[config.mk]
export PLATFORM = asap7
export DESIGN_NAME = hdlc_rx_frame_ctrl
export DESIGN_NICKNAME = d
export VERILOG_FILES = /design/src/rtl/hdlc_pkg.sv /design/src/rtl/hdlc_sat_counter.sv /design/src/rtl/hdlc_rx_frame_ctrl.sv
export SDC_FILE = /design/constraint.sdc
export NUM_CORES = 1
export LEC_CHECK = 0
export ABC_AREA = 0
export BUFFER_PORTS_ARGS = -buffer_cell BUFx2_ASAP7_75t_R
export CORE_MARGIN = 1.5
export CORE_UTILIZATION = 56
export CORNER = BC
export CTS_CLUSTER_SIZE = 30
export DETAILED_ROUTE_END_ITERATION = 10
export HOLD_SLACK_MARGIN = 8.0
export PLACE_DENSITY_LB_ADDON = 0.1
export SKIP_LAST_GASP = 1
export SYNTH_ARGS = -nofsm -noshare
export SYNTH_HDL_FRONTEND = slang
export SYNTH_HIERARCHICAL = 1
export SYNTH_MINIMUM_KEEP_SIZE = 0
export SYNTH_SLANG_ARGS = --single-unit
[constraint.sdc]
# times in ps, capacitances in fF
create_clock -name Clk -period 325 [get_ports Clk]
set_input_delay 16.25 -clock Clk [delete_from_list [all_inputs] [get_ports Clk]]
set_output_delay 16.25 -clock Clk [all_outputs]
set_load 2 [all_outputs]
[src/rtl/hdlc_pkg.sv]
// Shared types and constants for the HDLC receive path.
package hdlc_pkg;

    typedef enum logic [1:0] {
        IDLE,
        FLAG,
        RECV,
        DONE
    } rx_state_t;

    localparam logic [7:0] FLAG_PATTERN  = 8'h7E;
    localparam int         DEF_FCS_BYTES = 2;

endpackage

[src/rtl/hdlc_sat_counter.sv]
// Saturating up-counter; clear together with inc loads 1 (first byte of a frame).
module hdlc_sat_counter #(
    parameter int MAX = 128,
    parameter int W   = $clog2(MAX + 1)
) (
    input  logic         Clk,
    input  logic         Rst,
    input  logic         i_clr,
    input  logic         i_inc,
    output logic [W-1:0] o_count,
    output logic         o_at_max
);

    localparam logic [W-1:0] MAXV = W'(MAX);

    logic [W-1:0] r_count;

    always_ff @(posedge Clk or posedge Rst) begin
        if (Rst) begin
            r_count <= '0;
        end else if (i_clr) begin
            r_count <= i_inc ? W'(1) : '0;
        end else if (i_inc && (r_count != MAXV)) begin
            r_count <= r_count + W'(1);
        end
    end

    assign o_count  = r_count;
    assign o_at_max = (r_count == MAXV);

endmodule

[src/rtl/hdlc_rx_frame_ctrl.sv]
// HDLC Rx frame sequencer: opening flag, byte writes, closing flag / abort,
// FCS and size report, single-frame handoff to the host.
module hdlc_rx_frame_ctrl
    import hdlc_pkg::*;
#(
    parameter int MAX_BYTES = 128,
    parameter int FCS_BYTES = DEF_FCS_BYTES,
    parameter int MIN_BYTES = 4
) (
    input  logic       Clk,
    input  logic       Rst,
    input  logic       RxEN,
    input  logic       Rx_FlagDetect,
    input  logic       Rx_AbortDetect,
    input  logic       Rx_ByteValid,
    input  logic [7:0] Rx_NewByte,
    input  logic       Rx_FCSerr_in,
    input  logic       Rx_Drop,
    input  logic       Rx_FrameRead,
    output logic       Rx_ValidFrame,
    output logic       Rx_WrBuff,
    output logic [7:0] Rx_Data,
    output logic       Rx_EoF,
    output logic       Rx_AbortSignal,
    output logic       Rx_Overflow,
    output logic       Rx_FCSerr,
    output logic [7:0] Rx_FrameSize,
    output logic       Rx_Ready
);

    localparam int CNT_W = $clog2(MAX_BYTES + 1);

    rx_state_t        r_state;
    logic             r_valid, r_wrbuff, r_eof, r_abort, r_ovf, r_fcserr, r_ready;
    logic [7:0]       r_data, r_size;

    logic             w_flag, w_byte, w_start, w_inc, w_at_max, w_runt;
    logic [CNT_W-1:0] w_count, w_size;

    // Priority below RxEN: abort > drop > flag > byte (a byte coinciding with a flag is flag bits)
    assign w_flag  = Rx_FlagDetect & ~Rx_AbortDetect & ~Rx_Drop;
    assign w_byte  = Rx_ByteValid & ~Rx_AbortDetect & ~Rx_Drop & ~Rx_FlagDetect;
    assign w_start = RxEN & (r_state == FLAG) & w_byte;
    assign w_inc   = w_start | (RxEN & (r_state == RECV) & w_byte);
    assign w_runt  = (w_count < CNT_W'(MIN_BYTES));
    assign w_size  = w_count - CNT_W'(FCS_BYTES);

    hdlc_sat_counter #(.MAX(MAX_BYTES), .W(CNT_W)) u_cnt (
        .Clk      (Clk),
        .Rst      (Rst),
        .i_clr    (w_start),
        .i_inc    (w_inc),
        .o_count  (w_count),
        .o_at_max (w_at_max)
    );

    always_ff @(posedge Clk or posedge Rst) begin
        if (Rst) begin
            r_state  <= IDLE;
            r_valid  <= 1'b0;
            r_wrbuff <= 1'b0;
            r_data   <= '0;
            r_eof    <= 1'b0;
            r_abort  <= 1'b0;
            r_ovf    <= 1'b0;
            r_fcserr <= 1'b0;
            r_size   <= '0;
            r_ready  <= 1'b0;
        end else begin
            r_wrbuff <= 1'b0;
            r_eof    <= 1'b0;
            r_abort  <= 1'b0;
            if (!RxEN) begin
                // A pending frame survives disable; anything in flight is dropped silently
                if (r_state != DONE) begin
                    r_state <= IDLE;
                    r_valid <= 1'b0;
                end
            end else begin
                case (r_state)
                    IDLE: begin
                        if (w_flag) r_state <= FLAG;
                    end
                    FLAG: begin
                        if (Rx_AbortDetect || Rx_Drop) begin
                            r_state <= IDLE;
                        end else if (w_byte) begin
                            r_state  <= RECV;
                            r_valid  <= 1'b1;
                            r_wrbuff <= 1'b1;
                            r_data   <= Rx_NewByte;
                            r_ovf    <= 1'b0;
                        end
                    end
                    RECV: begin
                        if (Rx_AbortDetect) begin
                            r_abort <= 1'b1;
                            r_valid <= 1'b0;
                            r_state <= IDLE;
                        end else if (Rx_Drop) begin
                            r_valid <= 1'b0;
                            r_state <= IDLE;
                        end else if (w_flag) begin
                            r_valid <= 1'b0;
                            r_eof   <= 1'b1;
                            if (w_runt) begin
                                r_state <= FLAG;
                            end else begin
                                r_size   <= 8'(w_size);
                                r_fcserr <= Rx_FCSerr_in;
                                r_ready  <= 1'b1;
                                r_state  <= DONE;
                            end
                        end else if (w_byte) begin
                            if (w_at_max) begin
                                r_ovf <= 1'b1;
                            end else begin
                                r_wrbuff <= 1'b1;
                                r_data   <= Rx_NewByte;
                            end
                        end
                    end
                    DONE: begin
                        if (Rx_FrameRead || Rx_Drop) begin
                            r_ready  <= 1'b0;
                            r_fcserr <= 1'b0;
                            r_ovf    <= 1'b0;
                            r_state  <= IDLE;
                        end
                    end
                    default: r_state <= IDLE;
                endcase
            end
        end
    end

    assign Rx_ValidFrame  = r_valid;
    assign Rx_WrBuff      = r_wrbuff;
    assign Rx_Data        = r_data;
    assign Rx_EoF         = r_eof;
    assign Rx_AbortSignal = r_abort;
    assign Rx_Overflow    = r_ovf;
    assign Rx_FCSerr      = r_fcserr;
    assign Rx_FrameSize   = r_size;
    assign Rx_Ready       = r_ready;

endmodule

==> metrics <==
DR iter-0 viols 15; worst path cell trace INVx1, OR4x1, NOR2x1, AO21x1, INVx1, OR5x1, XNOR2x1, AND2x4; cts repair resizes 0; #FFs+latches synth 33; setup ws final ~53 ps; setup violators final 0; Skew-Pair Late Insertion Delay 36 ps; post-route clock period utilization 0.837; DRT Pass-1 Iters 2; via-per-instance ratio 5.83; largest net degree at the start of global routing 26; root buffer cell BUFx2; CP endpoint kind flop; ratio of cells with drive above 1 in the final layout 0.391; crit-path max cell delay ~56 ps; DRC 0; wirelength, routed approximately 480 um; gr ovfl total 0; critical path class flop to flop; routed length on M2 180 um; slew margin rel. 0.501; Routed WL per cell approximately 1.4 um; Pins Over Slew Limit 0; Max Clock Skew 2.43 ps; hpwl dp 366 um; Initial Utilization 0.574; via count 1,948; post-route ant nets 0; sequential cell area fraction in the yosys report 0.471; Most common cell on crit path INVx1; Leak 18.9 nW; critical path fanouts, max 10; max-cap check violation count 0; VDD IR-drop max 1.79 mV; Post-synth top cells 39 x INVx1, 33 x DFFASRHQNx1, 19 x OA21x2, 12 x OR2x2; placed cell count 310; CTS tree built; Core ar. 46.3 um2; Post CTS Setup Buffer Count 0; Synth Flop Type DFFASRHQNx1; setup TNS 0 ps; Top Ports 40; Achievable Freq 3680 MHz; Post-Synthesis Cells 193; Reg area approximately 13 um2; CTS max path bufs 2; WP data required ~350 ps; post-cts hold buffer count 16; status finished clean; Yosys cell types 26; synthesis-to-layout area growth 26.9%; synthesized area 26.6 um2; WP data arrival approximately 300 ps; CTS buffer count 5; Die Ht 9.89 um; post-layout minimum cycle time 272 ps; Critical Path Source Type flop; Die X between 9 and 10 um; routability cong. 0.519; # rows 25; Crit-path slowest cell DFFASRHQNx1; power per cell area 6770 nW/um2; RSZ-0062 raised after global routing false; pre-CTS WS 59.4 ps; routed wl M3 around 240 um; async set-reset flop share out of synthesis 1.00; Yosys top cell by area DFFASRHQNx1; die area roughly 100 um2; vias in the first global route 1,832; Port Buffers 39; fill cell total of the finished layout 252; Nets between 300 and 400; yosys warns 33; most numerous cell in the Yosys netlist INVx1; multi-input logic area 11.7 um2; antenna cells 0; Layout Cells excl Fill around 330; HP Class input pin to flop; first-pass GRT wire length 815 um; slew of the pin with the lowest slew margin about 160 ps; H-tree levels 2; Detail Route M4 WL 33 um; clk sink count 33; total track usage 0.0635; Hold Vio Cnt, Final 0; clock-pin slew of the registers on the worst-case setup and hold paths around 21 ps; top-area cell type share of the netlist area 0.471; Synth Area per Inst 0.138 um2; largest cells by area after synthesis DFFASRHQNx1 47%, OA21x2 7.3%, INVx1 6.4%
==> routing by layer <==
metal | track usage | share of wire | up-vias
M1 | - | - | 777
M2 | 0.129 | 0.37 | 1044
M3 | 0.130 | 0.50 | 96
M4 | 0.0230 | 0.068 | 31
M5 | 0.0272 | 0.060 | 0
M6 | 0 | 0 | 0
M7 | 0 | 0 | -
==> power by group <==
part | leakage (nW) | switching (mW) | internal (mW)
Clock | 0.413 | 0.0479 | 0.0384
Sequential | 3.61 | 0.00228 | 0.104
Combinational | 14.8 | 0.0201 | 0.0160
Total | 18.9 | 0.0702 | 0.158
==> kinds of logic (layout without fill, tap and decap cells) <==
family | Yosys count | in the layout | synth area share
simple gates | 57 | 57 | 0.203
compound gates | 51 | 51 | 0.201
buf+inv | 44 | 104 | 0.0840
flops | 33 | 33 | 0.471
xor+xnor | 6 | 6 | 0.0373
other cells | 2 | 33 | 0.00329
==> flip-flops by register name, indices dropped and copies added (netlist names), 2 cells and up <==
register and flops:
Rx_Data 8, Rx_FrameSize 8, r_state 2, u_cnt/o_count 8
==> area by class of cell <==
| class | instances | share of cell area |
|---|---|---|
| clock buffer | 7 | 0.0182 |
| sequential | 33 | 0.371 |
| timing repair buffer | 57 | 0.124 |
| inverter | 40 | 0.0532 |
| tie | 33 | 0.0428 |
| multi-input combinational | 114 | 0.348 |
| tap | 50 | 0.0432 |
==> critical path: cells and delay by family, from the launching register on <==
| kind | cells | cell delay [ps] |
|---|---|---|
| compound gates | 1 | 23 |
| xor+xnor | 1 | 12 |
| buf+inv | 2 | 52 |
| flops | 1 | 56 |
| simple gates | 4 | 114 |
==> worst paths after layout <==
| path | from | end | slack [ps] | depth (start not counted) |
|---|---|---|---|---|
| setup / recovery | r_state[1] | u_cnt/o_count[7] | 53 | 8 |
| hold / removal | Rx_Drop | Rx_Ready | 10 | 3 |
| setup reg to reg | r_state[1] | u_cnt/o_count[7] | 53 | 8 |
| hold reg to reg | Rx_Overflow | Rx_Overflow | 38 | 1 |
| max in group asynchronous | Rst | Rx_Data[7] | 267 | 3 |
| min in group asynchronous | Rst | u_cnt/o_count[1] | 14 | 4 |
==> metrics by stage <==
stage,total power [mW],area [um2],hold slack (ps),util
detailed placement,0.141,31.9,27.6,0.689
floorplan,0.132,27.9,13.5,-
global placement,0.141,31.9,27.3,0.689
CTS,0.229,33.7,8.25,0.727
finish,0.228,33.7,10.1,0.729
global route,0.237,33.7,8.98,0.729
==> cell usage in the layout, fill, tap and decap left out, types with 2 or more instances in the layout <==
master	netlist	layout
BUFx2	2	62
INVx1	39	39
DFFASRHQNx1	33	33
TIEHIx1	2	33
OA21x2	19	19
OR2x2	12	12
OAI21x1	11	11
AO21x1	11	11
AND3x1	10	10
OR3x1	9	9
NAND2x1	7	7
AND2x2	5	5
NOR2x1	4	4
AOI21x1	4	4
OA211x2	4	4
XNOR2x2	4	4
OR4x1	3	3
AND4x1	3	3
AO32x1	2	2
XNOR2x1	2	2
Note: power is estimated with default switching activity, not from simulation.
